`src/rtl/valu_oprnd_queue_if.sv`:
```
// Operand queue handshake bundle between the operand fetch stage (master)
// and the VALU operand queue (slave).
interface valu_oprnd_queue_if #(
    parameter int DATA_W = 32,
    parameter int DEPTH  = 5
);
    localparam int CNT_W = $clog2(DEPTH + 1);

    logic              flush;
    logic              wr_en;
    logic [DATA_W-1:0] wr_data;
    logic              rd_en;
    logic [DATA_W-1:0] rd_data;
    logic              rd_valid;
    logic              full;
    logic              empty;
    logic              almost_full;
    logic [CNT_W-1:0]  count;
    logic              overflow;
    logic              underflow;

    modport master (
        output flush,
        output wr_en,
        output wr_data,
        output rd_en,
        input  rd_data,
        input  rd_valid,
        input  full,
        input  empty,
        input  almost_full,
        input  count,
        input  overflow,
        input  underflow
    );

    modport slave (
        input  flush,
        input  wr_en,
        input  wr_data,
        input  rd_en,
        output rd_data,
        output rd_valid,
        output full,
        output empty,
        output almost_full,
        output count,
        output overflow,
        output underflow
    );
endinterface

```
`src/rtl/valu_oprnd_queue.sv`:
```
// VALU operand queue: pointer-based circular buffer with registered read data,
// occupancy count, status decodes, synchronous flush and sticky error flags.
module valu_oprnd_queue #(
    parameter int DATA_W   = 32,
    parameter int DEPTH    = 5,
    parameter int AF_LEVEL = DEPTH - 1,
    parameter int CNT_W    = $clog2(DEPTH + 1)
) (
    input  logic               clk,
    input  logic               rstn,
    valu_oprnd_queue_if.slave  q
);
    localparam int PTR_W = $clog2(DEPTH);

    // Pointer increment with wrap at DEPTH-1, so DEPTH need not be a power of two.
    function automatic logic [PTR_W-1:0] ptr_next(input logic [PTR_W-1:0] ptr);
        logic [PTR_W-1:0] nxt;
        if (ptr == PTR_W'(DEPTH - 1)) begin
            nxt = {PTR_W{1'b0}};
        end else begin
            nxt = ptr + PTR_W'(1);
        end
        return nxt;
    endfunction

    logic [DATA_W-1:0] mem_r [DEPTH];
    logic [PTR_W-1:0]  wr_ptr_r;
    logic [PTR_W-1:0]  rd_ptr_r;
    logic [CNT_W-1:0]  count_r;
    logic [DATA_W-1:0] rd_data_r;
    logic              rd_valid_r;
    logic              overflow_r;
    logic              underflow_r;

    logic              empty_s;
    logic              full_s;
    logic              almost_full_s;
    logic              rd_acc_s;
    logic              wr_acc_s;
    logic              ovf_set_s;
    logic              udf_set_s;
    logic [CNT_W-1:0]  count_nxt_s;

    // Status flags decode the registered count only, never the pointers.
    always_comb begin
        empty_s       = 1'b0;
        full_s        = 1'b0;
        almost_full_s = 1'b0;
        if (count_r == {CNT_W{1'b0}}) begin
            empty_s = 1'b1;
        end else begin
            empty_s = 1'b0;
        end
        if (count_r == CNT_W'(DEPTH)) begin
            full_s = 1'b1;
        end else begin
            full_s = 1'b0;
        end
        if (count_r >= CNT_W'(AF_LEVEL)) begin
            almost_full_s = 1'b1;
        end else begin
            almost_full_s = 1'b0;
        end
    end

    // Acceptance: a full queue still takes a write when a read leaves in the same
    // cycle; flush swallows both requests without raising any flag.
    always_comb begin
        rd_acc_s  = 1'b0;
        wr_acc_s  = 1'b0;
        ovf_set_s = 1'b0;
        udf_set_s = 1'b0;
        if (q.flush) begin
            rd_acc_s  = 1'b0;
            wr_acc_s  = 1'b0;
            ovf_set_s = 1'b0;
            udf_set_s = 1'b0;
        end else begin
            rd_acc_s  = q.rd_en & ~empty_s;
            wr_acc_s  = q.wr_en & (~full_s | rd_acc_s);
            ovf_set_s = q.wr_en & ~wr_acc_s;
            udf_set_s = q.rd_en & ~rd_acc_s;
        end
    end

    // Next occupancy from the accepted operations.
    always_comb begin
        count_nxt_s = count_r;
        case ({wr_acc_s, rd_acc_s})
            2'b10:   count_nxt_s = count_r + CNT_W'(1);
            2'b01:   count_nxt_s = count_r - CNT_W'(1);
            default: count_nxt_s = count_r;
        endcase
    end

    // Storage array; deliberately not reset.
    always_ff @(posedge clk) begin
        if (wr_acc_s) begin
            mem_r[wr_ptr_r] <= q.wr_data;
        end
    end

    // Pointers, count, read data and sticky error flags.
    always_ff @(posedge clk or negedge rstn) begin
        if (!rstn) begin
            wr_ptr_r    <= {PTR_W{1'b0}};
            rd_ptr_r    <= {PTR_W{1'b0}};
            count_r     <= {CNT_W{1'b0}};
            rd_data_r   <= {DATA_W{1'b0}};
            rd_valid_r  <= 1'b0;
            overflow_r  <= 1'b0;
            underflow_r <= 1'b0;
        end else if (q.flush) begin
            wr_ptr_r    <= {PTR_W{1'b0}};
            rd_ptr_r    <= {PTR_W{1'b0}};
            count_r     <= {CNT_W{1'b0}};
            rd_valid_r  <= 1'b0;
            overflow_r  <= 1'b0;
            underflow_r <= 1'b0;
        end else begin
            if (wr_acc_s) begin
                wr_ptr_r <= ptr_next(wr_ptr_r);
            end
            if (rd_acc_s) begin
                rd_ptr_r  <= ptr_next(rd_ptr_r);
                rd_data_r <= mem_r[rd_ptr_r];
            end
            rd_valid_r  <= rd_acc_s;
            count_r     <= count_nxt_s;
            overflow_r  <= overflow_r | ovf_set_s;
            underflow_r <= underflow_r | udf_set_s;
        end
    end

    assign q.rd_data     = rd_data_r;
    assign q.rd_valid    = rd_valid_r;
    assign q.count       = count_r;
    assign q.full        = full_s;
    assign q.empty       = empty_s;
    assign q.almost_full = almost_full_s;
    assign q.overflow    = overflow_r;
    assign q.underflow   = underflow_r;
endmodule

```
`src/flat_wrapper.sv`:
```
// flat-port wrapper written by rule: the top's interface ports become plain ports
module valu_oprnd_queue_flat 
#(
    parameter int DATA_W   = 32,
    parameter int DEPTH    = 5,
    parameter int AF_LEVEL = DEPTH - 1,
    parameter int CNT_W    = $clog2(DEPTH + 1)
)
  (clk, rstn, q_flush, q_wr_en, q_wr_data, q_rd_en, q_rd_data, q_rd_valid, q_full, q_empty, q_almost_full, q_count, q_overflow, q_underflow);
  valu_oprnd_queue_if #(.DATA_W(DATA_W), .DEPTH(DEPTH)) q_i ();
  input  logic clk;
  input  logic rstn;
  input wire logic [$bits(q_i.flush)-1:0] q_flush;
  input wire logic [$bits(q_i.wr_en)-1:0] q_wr_en;
  input wire logic [$bits(q_i.wr_data)-1:0] q_wr_data;
  input wire logic [$bits(q_i.rd_en)-1:0] q_rd_en;
  output wire logic [$bits(q_i.rd_data)-1:0] q_rd_data;
  output wire logic [$bits(q_i.rd_valid)-1:0] q_rd_valid;
  output wire logic [$bits(q_i.full)-1:0] q_full;
  output wire logic [$bits(q_i.empty)-1:0] q_empty;
  output wire logic [$bits(q_i.almost_full)-1:0] q_almost_full;
  output wire logic [$bits(q_i.count)-1:0] q_count;
  output wire logic [$bits(q_i.overflow)-1:0] q_overflow;
  output wire logic [$bits(q_i.underflow)-1:0] q_underflow;
  assign q_i.flush = q_flush;
  assign q_i.wr_en = q_wr_en;
  assign q_i.wr_data = q_wr_data;
  assign q_i.rd_en = q_rd_en;
  assign q_rd_data = q_i.rd_data;
  assign q_rd_valid = q_i.rd_valid;
  assign q_full = q_i.full;
  assign q_empty = q_i.empty;
  assign q_almost_full = q_i.almost_full;
  assign q_count = q_i.count;
  assign q_overflow = q_i.overflow;
  assign q_underflow = q_i.underflow;
  valu_oprnd_queue #(.DATA_W(DATA_W), .DEPTH(DEPTH), .AF_LEVEL(AF_LEVEL), .CNT_W(CNT_W)) u_core (.clk(clk), .rstn(rstn), .q(q_i));
endmodule
```
`config.mk`:
```
export PLATFORM = asap7
export DESIGN_NAME = valu_oprnd_queue_flat
export DESIGN_NICKNAME = d
export VERILOG_FILES = /design/src/rtl/valu_oprnd_queue_if.sv /design/src/rtl/valu_oprnd_queue.sv /design/src/flat_wrapper.sv
export SDC_FILE = /design/constraint.sdc
export NUM_CORES = 1
export LEC_CHECK = 0
export ABC_AREA = 1
export BUFFER_PORTS_ARGS = -buffer_cell BUFx2_ASAP7_75t_R
export CAP_MARGIN = 10
export CORE_MARGIN = 1.5
export CORE_UTILIZATION = 35
export CORNER = TC
export CTS_CLUSTER_DIAMETER = 30
export DETAILED_ROUTE_END_ITERATION = 10
export GPL_TIMING_DRIVEN = 0
export SLEW_MARGIN = 5
export SYNTH_ARGS = -nofsm -noshare
export SYNTH_HDL_FRONTEND = slang
export SYNTH_SLANG_ARGS = --single-unit
```
`constraint.sdc`:
```
# times in ps, capacitances in fF
create_clock -name clk -period 809 [get_ports clk]
set_clock_uncertainty 5 [all_clocks]
set_input_delay 40.45 -clock clk [delete_from_list [all_inputs] [get_ports clk]]
set_output_delay 40.45 -clock clk [all_outputs]
set_load 5 [all_outputs]
```
==> impl_metrics.json, run 1 <==
{
  "grt_use_total_pct": 8.007,
  "tritoncts": "built",
  "start_util_pct": 35.43,
  "synth_seq_area_share_pct": 37.01,
  "cp.arrival_ps": 417,
  "worstSetupEndpointType": "flip-flop",
  "syn_inst": 1277,
  "outcome": "finished, final reports clean",
  "die_area_um2": 630.6,
  "cp_max_fo": 10,
  "place_congestion": 0.5730,
  "hold_viol": 0,
  "power_density_nw_per_um2": 7336,
  "cts_buffer_depth": 3,
  "drt-initial-drc-count": 189,
  "tns_ps": 0,
  "die_h_um": 25.11,
  "port_buffers": 44,
  "wl_mm": 4.288,
  "peakVddDrop_v": 0.003488,
  "pwr-share-seq_pct": 39.3,
  "holdCritPathClass": "primary input to flip-flop",
  "clock-sinks": 204,
  "grt_start_max_net_pins": 45,
  "worst_pin_slew_ps": 233.6,
  "ys_seq_elements": 204,
  "syn_area_per_cell_um2": 0.1340,
  "fill_cells": 2425,
  "overflow": 0,
  "drive_gt1_share_pct": 24.23,
  "internal_power_mw": 0.8477,
  "clk_latency_ps": 83,
  "die_x_um": 25.11,
  "grt_pass1_wl_mm": 6.271,
  "cp.required_ps": 867,
  "drv_cap": 0,
  "synth_warnings": 1,
  "fin_util_pct": 39.09,
  "layout.nets": 1454,
  "power.share.clock_pct": 17.4,
  "core_area_um2": 483.0,
  "avgViaCountPerCell": 7.236,
  "path_class": "flip-flop to flip-flop",
  "final_common_cell": "NAND2x1",
  "swShare_pct": 38.79,
  "rsz0062_at_grt": "no",
  "antenna_cells": 0,
  "maxSlewViolCount": 0,
  "max_freq_mhz": 2784,
  "root_buffer": "BUFx8",
  "netlist_area_um2": 171.1,
  "fin_ws_ps": 449.8,
  "pre_cts_slack_ps": 442.0,
  "wire_per_inst_um": 2.704,
  "h-tree-depth": 1,
  "finalCritPeriodShare_pct": 44.41,
  "switchingPower_mw": 0.5372,
  "period_needed_ps": 359.2,
  "remaining_drc_errors": 0,
  "std_cell_rows": 81,
  "firstDrtPassIters": 4,
  "leakage_nw": 152.8,
  "startpoint_type": "flip-flop",
  "maxSlewHeadroom_pct": 26.99,
  "syn2layout_area_growth_pct": 10.33,
  "pwr-share-comb_pct": 43.3,
  "num_vias": 11480,
  "grt_pass1_vias": 10370,
  "cts_buffers": 14,
  "final_cell_mix": "NAND2x1, INVx1, BUFx2",
  "synth_cell_types": 33,
  "drtAntennaViolNets": 0,
  "setup_violations": 0,
  "dp_hpwl_mm": 2.985,
  "boundaryPins": 78,
  "clk_pin_slew_ps": 21,
  "postCtsSetupRepairBufs": 0
}
power by group through the flow:
| stage | clock, mW | sequential [mW] | combinational (mW) |
|---|---|---|---|
| floorplan | 0 | 0.550 | 0.496 |
| global placement | 0 | 0.554 | 0.594 |
| detailed placement | 0 | 0.555 | 0.598 |
| CTS | 0.244 | 0.545 | 0.604 |
| global route | 0.253 | 0.550 | 0.629 |
| finish | 0.242 | 0.544 | 0.599 |
logic make-up (layout without fill, tap and decap cells):
logic type      after synthesis  in the layout  share of synthesized area, %
other cells                   1             44                       0.02556
xor+xnor                      2              2                        0.1874
buf+inv                     312            416                         12.28
simple gates                414            414                         27.26
flops                       204            204                         37.01
compound gates              343            343                         23.12
fa+ha+maj                     1              1                        0.1193
cell usage after synthesis:
| cell | number | share of area, % |
|---|---|---|
| TIEHIx1 | 1 | 0.026 |
| AND2x2 | 3 | 0.15 |
| NOR2x1 | 38 | 1.9 |
| BUFx2 | 89 | 3.8 |
| AOI21x1 | 34 | 2.3 |
| AOI22x1 | 1 | 0.085 |
| INVx1 | 181 | 4.6 |
| OAI21x1 | 169 | 12 |
| NAND3x1 | 130 | 12 |
| AO21x1 | 3 | 0.15 |
| FAx1 | 1 | 0.12 |
| NOR3x2 | 3 | 0.51 |
| BUFx4f | 3 | 0.20 |
| AO221x1 | 32 | 2.7 |
| INVx2 | 1 | 0.034 |
| DFFASRHQNx1 | 44 | 9.7 |
| AND4x1 | 1 | 0.060 |
| AND3x1 | 2 | 0.10 |
| OA21x2 | 99 | 5.9 |
| BUFx5 | 1 | 0.068 |
| NOR2x2 | 2 | 0.17 |
| BUFx3 | 11 | 0.56 |
| AO22x1 | 1 | 0.077 |
| INVx3 | 1 | 0.043 |
| OAI22x1 | 2 | 0.17 |
| XOR2x2 | 2 | 0.19 |
| BUFx12f | 12 | 1.8 |
| AOI211x1 | 1 | 0.10 |
| BUFx6f | 13 | 1.1 |
| NAND3x2 | 1 | 0.17 |
| NAND2x1 | 234 | 12 |
| DFFHQNx1 | 160 | 27 |
| AO32x1 | 1 | 0.068 |
critical path, stage by stage, from the launching register on:
cell and delay, ps:
DFFASRHQNx1 89, INVx2 36, OAI21x1 22, NOR2x1 32, BUFx2 48, BUFx2 56, NOR2x1 24, AOI21x1 16
metrics by stage:
stage	cell area (um^2)	cells	power, mW	hold WS (ps)
6_report	188.8	1586	1.385	4.348
5_1_grt	188.8	1586	1.432	4.671
4_1_cts	188.8	1586	1.393	4.373
3_5_place_dp	180.9	1526	1.153	46.15
3_3_place_gp	180.9	1526	1.148	45.70
2_1_floorplan	173.0	1320	1.046	14.29
what timing repair did:
action                                 CTS  global route
hold buffers                            36             0
endpoints found under the hold margin  164             0
resized for setup                        0             0
sequential cells by signal (all words and copies together) (netlist names):
| signal | cells |
|---|---|
| u_core.wr_ptr_r | 3 |
| u_core.mem_r | 160 |
| u_core.q.underflow | 1 |
| u_core.rd_ptr_r | 3 |
| u_core.q.count | 3 |
| u_core.q.rd_valid | 1 |
| u_core.q.rd_data | 32 |
| u_core.q.overflow | 1 |
metal layers:
layer | wire length [um] | global-route usage, % | vias up
M7 | 0 | 0 | -
M6 | 0 | 0 | 0
M5 | 117 | 1.580 | 2
M4 | 294 | 1.550 | 90
M3 | 2121 | 16.79 | 516
M2 | 1754 | 18.83 | 6564
M1 | - | - | 4304
path summary, 6_finish.rpt:
path / from / depth (start not counted) / slack (ps) / end
hold reg to reg: u_core.mem_r[4][27]$_DFFE_PP_ / 1 / 46 / u_core.mem_r[4][27]$_DFFE_PP_
max in group asynchronous: rstn / 2 / 737 / u_core.q.rd_valid$_DFF_PN0_
hold / removal: q_wr_data[8] / 4 / 4 / u_core.mem_r[4][8]$_DFFE_PP_
setup reg to reg: u_core.q.count[0]$_DFFE_PN0P_ / 7 / 450 / u_core.q.rd_data[31]$_DFFE_PN0P_
setup / recovery: u_core.q.count[0]$_DFFE_PN0P_ / 7 / 450 / u_core.q.rd_data[31]$_DFFE_PN0P_
min in group asynchronous: rstn / 2 / 10 / u_core.q.rd_data[27]$_DFFE_PN0P_
cell type report:
cell class	count	area, um^2	share of cell area [%]
clock buffers	22	5.059	2.680
multi-input cells	760	86.74	45.94
plain buffers	129	12.96	6.865
inverters	183	8.048	4.263
repair buffers	80	5.832	3.089
flip-flops and latches	204	63.34	33.55
well taps	162	4.724	2.502
tie cells	44	1.925	1.019
clock inverters	2	0.1750	0.09267
No activity file was read; power rests on OpenSTA's default activity.
==> run 2: changes to the inputs <==
--- a/config.mk
+++ b/config.mk
@@ -5,7 +5,7 @@
 export SDC_FILE = /design/constraint.sdc
 export NUM_CORES = 1
 export LEC_CHECK = 0
-export ABC_AREA = 1
+export ABC_AREA = 0
 export BUFFER_PORTS_ARGS = -buffer_cell BUFx2_ASAP7_75t_R
 export CAP_MARGIN = 10
 export CORE_MARGIN = 1.5
==> constraint.sdc (replaced) <==
# times in ps, capacitances in fF
create_clock -name clk -period 360 [get_ports clk]
set_clock_uncertainty 5 [all_clocks]
set_input_delay 18 -clock clk [delete_from_list [all_inputs] [get_ports clk]]
set_output_delay 18 -clock clk [all_outputs]
set_load 5 [all_outputs]
==> run 2 against run 1 <==
Count of clock-buffer cells in the layout up 22. Register-to-register slack worse by 440 ps. Cell count is 8.8% lower. Synthesized cell count decreased by 25%. Sequential power is 110% higher. Largest cell class is now sequential cells. Die area is 19% lower.
==> impl_metrics.json, run 2 <==
{
  "grt_start_max_net_pins": 45,
  "wire_per_inst_um": 2.297,
  "leakage_nw": 142.1,
  "period_needed_ps": 345.6,
  "layout.nets": 1322,
  "register_area_um2": 63.34,
  "hold_viol": 0,
  "peakVddDrop_v": 0.003935,
  "boundaryPins": 78,
  "cp.required_ps": 435,
  "start_util_pct": 35.24,
  "port_buffers": 77,
  "remaining_drc_errors": 0,
  "synth.area.top_cells": "DFFHQNx1, AO21x1, DFFASRHQNx1",
  "die_area_um2": 509.0,
  "max_freq_mhz": 2894,
  "core_area_um2": 380.0,
  "root_buffer": "BUFx4",
  "cts_buffer_depth": 3,
  "dp_hpwl_mm": 2.175,
  "drv_cap": 0,
  "final_common_cell": "BUFx2",
  "power_mw": 2.871,
  "maxSlewViolCount": 0,
  "internal_power_mw": 1.962,
  "grt_pass1_wl_mm": 4.981,
  "pwr-share-seq_pct": 40.5,
  "drt-initial-drc-count": 158,
  "fin_ws_ps": 14.43,
  "cp.arrival_ps": 421,
  "grt_pass1_vias": 9092,
  "synth_seq_area_share_pct": 47.29,
  "overflow": 0,
  "path_cells": "AND3x1, BUFx3, OR3x1, BUFx3, BUFx6f, NOR2x1, FAx1, INVx1, AND3x1, OR3x1, AOI21x1",
  "avgViaCountPerCell": 6.742,
  "slowest_stage": "DFFASRHQNx1",
  "multi_input_area_um2": 59.81,
  "netlist_area_um2": 133.9,
  "num_vias": 9756,
  "power_density_nw_per_um2": 17360,
  "cp_max_fo": 10,
  "grt_use_total_pct": 7.705,
  "tritoncts": "built",
  "power.share.clock_pct": 20.1,
  "clk_latency_ps": 97,
  "maxSlewHeadroom_pct": 29.04,
  "synth_cell_types": 32,
  "synth_ff_type": "DFFHQNx1",
  "globalRoutem2Util_pct": 17.89,
  "syn2layout_area_growth_pct": 23.50,
  "largest_reg_flops": 160,
  "holdCritPathClass": "primary input to asynchronous set/reset pin",
  "place_congestion": 0.5490,
  "die_h_um": 22.56,
  "yosysTopAreaCellShare_pct": 34.84,
  "fill_cells": 1998,
  "synth_warnings": 1,
  "wl_mm": 3.324,
  "std_cell_rows": 72,
  "largest-register": "u_core.mem_r",
  "syn_inst": 958,
  "worstSetupEndpointType": "flip-flop",
  "finalCritPeriodShare_pct": 95.99,
  "clock-sinks": 204,
  "worst_pin_slew_ps": 227.1,
  "cts_buffers": 25,
  "antenna_cells": 0,
  "reg2reg_slack_ps": 14,
  "outcome": "finished, final reports clean",
  "grtUsagem3_pct": 16.51,
  "top_usage_layer": "M2",
  "final_cell_mix": "BUFx2, AO21x1, DFFHQNx1",
  "startpoint_type": "flip-flop",
  "h-tree-depth": 1,
  "cp_slowest_stage_delay_ps": 70,
  "rsz0062_at_grt": "no",
  "pre_cts_slack_ps": -13.90,
  "synth_top_area_cell": "DFFHQNx1",
  "drive_gt1_share_pct": 44.97,
  "path_class": "flip-flop to flip-flop",
  "firstDrtPassIters": 4,
  "pwr-share-comb_pct": 39.4,
  "swShare_pct": 31.65,
  "clk_pin_slew_ps": 16,
  "async_flop_share_pct": 21.57,
  "setup_violations": 0,
  "ys_seq_elements": 204,
  "use_m4_pct": 1.200,
  "drtAntennaViolNets": 0,
  "syn_area_per_cell_um2": 0.1398,
  "switchingPower_mw": 0.9087,
  "die_x_um": 22.56,
  "ys_top_cells_by_count": "AO21x1, DFFHQNx1, NOR2x1",
  "fin_util_pct": 43.52,
  "yosys.cell_count.top_type": "AO21x1"
}
[run 2: cell types whose count changed in the layout (fill, tap and decap cells not counted), moves of 36 or more]
cell | before | now
OA211x2 | 0 | 36
NOR2x1 | 38 | 132
OA21x2 | 99 | 37
NAND2x1 | 234 | 34
INVx1 | 181 | 50
NAND3x1 | 130 | 0
OAI21x1 | 169 | 1
AO21x1 | 3 | 201
BUFx2 | 174 | 293
AND2x2 | 3 | 70
[run 2: area by class of cell]
type / instances / area share (%)
Sequential cell: 204 / 38.30
Multi-Input combinational cell: 629 / 36.16
Timing Repair Buffer: 256 / 11.31
Buffer: 72 / 5.149
Clock buffer: 44 / 3.897
Tap cell: 144 / 2.539
Inverter: 52 / 1.393
Tie cell: 44 / 1.164
Clock inverter: 2 / 0.08816
[run 2: routing by layer]
metal  up-vias  routed length [um]  share of wire (%)
M7           -                   0                  0
M6           0                   0                  0
M5           0                  88                2.6
M4          82                 213                6.4
M3         442                1652                 50
M2        5424                1369                 41
M1        3808                   -                  -
[run 2: timing repair]
item | in CTS | in global routing
hold buffers | 176 | 0
gates resized for setup | 0 | 3
gates cloned | 0 | 0
setup buffers | 2 | 1
endpoints found under the hold margin | 217 | 0
pin swaps | 0 | 1
setup endpoints to repair | 1 | 1
[run 2: kinds of logic (layout without fill, tap and decap cells)]
group	count (synthesis)	in the layout	synth area share, %
AND/OR/NAND/NOR	287	287	18.97
flip-flops	204	204	47.29
AO/OA/AOI/OAI	339	339	25.30
adder cells (fa/ha/maj)	1	1	0.1524
buffers and inverters	124	426	8.013
other	1	44	0.03266
XOR/XNOR	2	2	0.2395
[run 2: power groups by stage]
stage	clock network, mW	logic [mW]	registers (mW)
floorplan	0	0.888	1.16
global placement	0	1.05	1.19
detailed placement	0	1.05	1.19
CTS	0.583	1.13	1.16
global route	0.606	1.18	1.18
finish	0.578	1.13	1.16
[run 2: stage by stage]
step                      cell area (um^2)  hold slack (ps)  setup TNS [ps]  std cells
after floorplan                      135.8           -8.163               0       1001
after global placement               145.6            37.79          -13.40       1222
after detailed placement             145.6            38.02          -13.90       1222
after CTS                            165.2            4.446               0       1446
after global routing                 165.4            3.746               0       1447
final                                165.4            4.652               0       1447
[run 2: worst paths after layout]
kind,startpoint,to,cells after the start
min in group clk,q_rd_en,u_core.q.underflow$_DFF_PN0_,6
max reg2reg,u_core.q.count[0]$_DFFE_PN0P_,u_core.q.count[2]$_DFFE_PN0P_,11
min,rstn,u_core.q.rd_data[7]$_DFFE_PN0P_,4
min reg2reg,u_core.q.rd_data[11]$_DFFE_PN0P_,u_core.q.rd_data[11]$_DFFE_PN0P_,1
max in group asynchronous,rstn,u_core.q.rd_data[18]$_DFFE_PN0P_,4
max,u_core.q.count[0]$_DFFE_PN0P_,u_core.q.count[2]$_DFFE_PN0P_,11
[run 2: critical path, delay by kind of cell, from the launching register on]
| family | cells | cell delay [ps] |
|---|---|---|
| simple gates | 5 | 122 |
| buf+inv | 4 | 86 |
| flops | 1 | 70 |
| fa+ha+maj | 1 | 32 |
| compound gates | 1 | 12 |
==> run 3: changes to the inputs <==
--- a/config.mk
+++ b/config.mk
@@ -14,6 +14,8 @@
 export CTS_CLUSTER_DIAMETER = 30
 export DETAILED_ROUTE_END_ITERATION = 10
 export GPL_TIMING_DRIVEN = 0
+export MAX_ROUTING_LAYER = M5
+export PLACE_DENSITY = 0.63
 export SLEW_MARGIN = 5
 export SYNTH_ARGS = -nofsm -noshare
 export SYNTH_HDL_FRONTEND = slang
==> run 3 against run 2 <==
Wire length decreased by 3.6%. Cell count about the same. Total power decreased by 0.61%. Core utilization decreased by 0.054 points. Sequential power about the same. Register-to-register slack about the same. Hold slack got worse by 3.6 ps. Sequential share of layout area about the same. Combinational power about the same. Largest cell class unchanged. Highest routed layer unchanged.
==> impl_metrics.json, run 3 (synthesis results as in run 2) <==
{
  "outcome": "finished, final reports clean",
  "final_cell_mix": "BUFx2, AO21x1, DFFHQNx1",
  "power_mw": 2.853,
  "reg2regPathDepth": 11,
  "h-tree-depth": 1,
  "holdCritPathClass": "primary input to asynchronous set/reset pin",
  "dr_wl_m4_um": 203,
  "root_buffer": "BUFx4",
  "remaining_drc_errors": 0,
  "max_freq_mhz": 2896,
  "wl_mm": 3.204,
  "dr_wl_m3_mm": 1.596,
  "largest_reg_flops": 160,
  "drt-m2-wl_mm": 1.324,
  "clk_pin_slew_ps": 16,
  "die_area_um2": 509.0,
  "drv_cap": 0,
  "leakage_nw": 141.6,
  "clock-sinks": 204,
  "std_cell_rows": 72,
  "overflow": 0,
  "path_cells": "AND3x1, BUFx3, OR3x1, BUFx2, BUFx6f, NOR2x1, FAx1, INVx1, AND3x1, OR3x1, AOI21x1",
  "peakVddDrop_v": 0.004232,
  "startpoint_type": "flip-flop",
  "grt_pass1_wl_mm": 4.905,
  "place_congestion": 0.5971,
  "cp.required_ps": 433,
  "design_area_um2": 165.2,
  "place_area_um2": 145.6,
  "setup_violations": 0,
  "die_x_um": 22.56,
  "maxSlewViolCount": 0,
  "dp_hpwl_mm": 2.145,
  "drtAntennaViolNets": 0,
  "grt_start_max_net_pins": 45,
  "wire_per_inst_um": 2.216,
  "path_class": "flip-flop to flip-flop",
  "drt-initial-drc-count": 135,
  "drive_gt1_share_pct": 44.93,
  "tritoncts": "built",
  "worst_pin_slew_ps": 217.6,
  "r2r_end": "u_core.q.count[2]$_DFFE_PN0P_",
  "avgViaCountPerCell": 6.630,
  "cp.arrival_ps": 418,
  "start_util_pct": 35.24,
  "grt_pass1_vias": 9041,
  "worstSetupEndpointType": "flip-flop",
  "fin_util_pct": 43.47,
  "hold_viol": 0,
  "period_needed_ps": 345.3,
  "layout.nets": 1321,
  "cts_buffers": 25,
  "firstDrtPassIters": 4,
  "critPathTopFamily": "simple AND/OR/NAND/NOR gates",
  "power_density_nw_per_um2": 17270,
  "syn2layout_area_growth_pct": 23.34,
  "cp_num_buf_inv": 4,
  "num_vias": 9587,
  "die_h_um": 22.56,
  "slowest_stage": "DFFASRHQNx1",
  "boundaryPins": 78,
  "fill_cells": 1956,
  "cp_slowest_stage_delay_ps": 69,
  "r2r_start": "u_core.q.count[0]$_DFFE_PN0P_",
  "cp_max_fo": 10,
  "rsz0062_at_grt": "no",
  "grt_use_total_pct": 9.788,
  "core_area_um2": 380.0,
  "clk_latency_ps": 99,
  "reg2reg_slack_ps": 15,
  "cts_buffer_depth": 3,
  "largest-register": "u_core.mem_r",
  "final_common_cell": "BUFx2",
  "maxSlewHeadroom_pct": 32.00,
  "antenna_cells": 0,
  "port_buffers": 77,
  "finalCritPeriodShare_pct": 95.91
}
[run 3: where the power goes]
| group | switching [mW] | internal (mW) | total (mW) |
|---|---|---|---|
| sequential | 0.154 | 1.01 | 1.16 |
| combinational | 0.506 | 0.619 | 1.13 |
| clock | 0.248 | 0.318 | 0.566 |
[run 3: worst register-to-register path, stage by stage (launching register included)]
cell and delay (ps):
DFFASRHQNx1 69, AND3x1 30, BUFx3 22, OR3x1 18
BUFx2 29, BUFx6f 28, NOR2x1 17, FAx1 30
INVx1 13, AND3x1 21, OR3x1 32, AOI21x1 12
[run 3: area by class of cell]
type / count / area [um^2] / share of cell area [%]
Inverter: 52 / 2.304 / 1.395
Multi-Input combinational cell: 629 / 59.81 / 36.21
Tap cell: 144 / 4.199 / 2.542
Buffer: 72 / 8.500 / 5.146
Clock inverter: 2 / 0.2187 / 0.1324
Clock buffer: 44 / 6.269 / 3.796
Sequential cell: 204 / 63.34 / 38.34
Tie cell: 44 / 1.925 / 1.165
Timing Repair Buffer: 255 / 18.62 / 11.27
[run 3: timing repair]
item | 4_1_cts | 5_1_grt
setup endpoints to repair | 1 | 1
endpoints found under the hold margin | 217 | 0
hold buffers | 176 | 0
resized for setup | 0 | 2
setup buffers | 2 | 0
[run 3: worst max path at each step]
stage / slack [ps] / depth (start not counted) / start / end
2_1_floorplan: 7 / 11 / u_core.q.count[2]$_DFFE_PN0P_ / u_core.q.count[2]$_DFFE_PN0P_
3_3_place_gp: -12 / 11 / u_core.q.count[2]$_DFFE_PN0P_ / u_core.q.count[2]$_DFFE_PN0P_
3_5_place_dp: -12 / 11 / u_core.q.count[2]$_DFFE_PN0P_ / u_core.q.count[2]$_DFFE_PN0P_
4_1_cts: 6 / 11 / u_core.q.count[0]$_DFFE_PN0P_ / u_core.q.count[2]$_DFFE_PN0P_
5_1_grt: 0.05 / 11 / u_core.q.count[0]$_DFFE_PN0P_ / u_core.q.count[2]$_DFFE_PN0P_
6_report: 15 / 11 / u_core.q.count[0]$_DFFE_PN0P_ / u_core.q.count[2]$_DFFE_PN0P_
[run 3: layer usage]
layer,global-route usage [%],share of wire (%),up-vias
M1,-,-,3806
M2,17.89,41,5276
M3,15.93,50,419
M4,1.048,6.3,86
M5,1.431,2.5,0
M6,-,0,0
M7,-,0,-
[run 3: through the flow]
stage | hold slack [ps] | setup slack [ps] | cells | TNS, ps
3_5_place_dp | 36.34 | -12.46 | 1222 | -12.46
5_1_grt | 1.540 | 0.05482 | 1446 | 0
6_report | 1.066 | 14.73 | 1446 | 0
2_1_floorplan | -8.163 | 6.534 | 1001 | 0
3_3_place_gp | 36.62 | -12.43 | 1222 | -12.43
4_1_cts | 2.868 | 5.641 | 1446 | 0
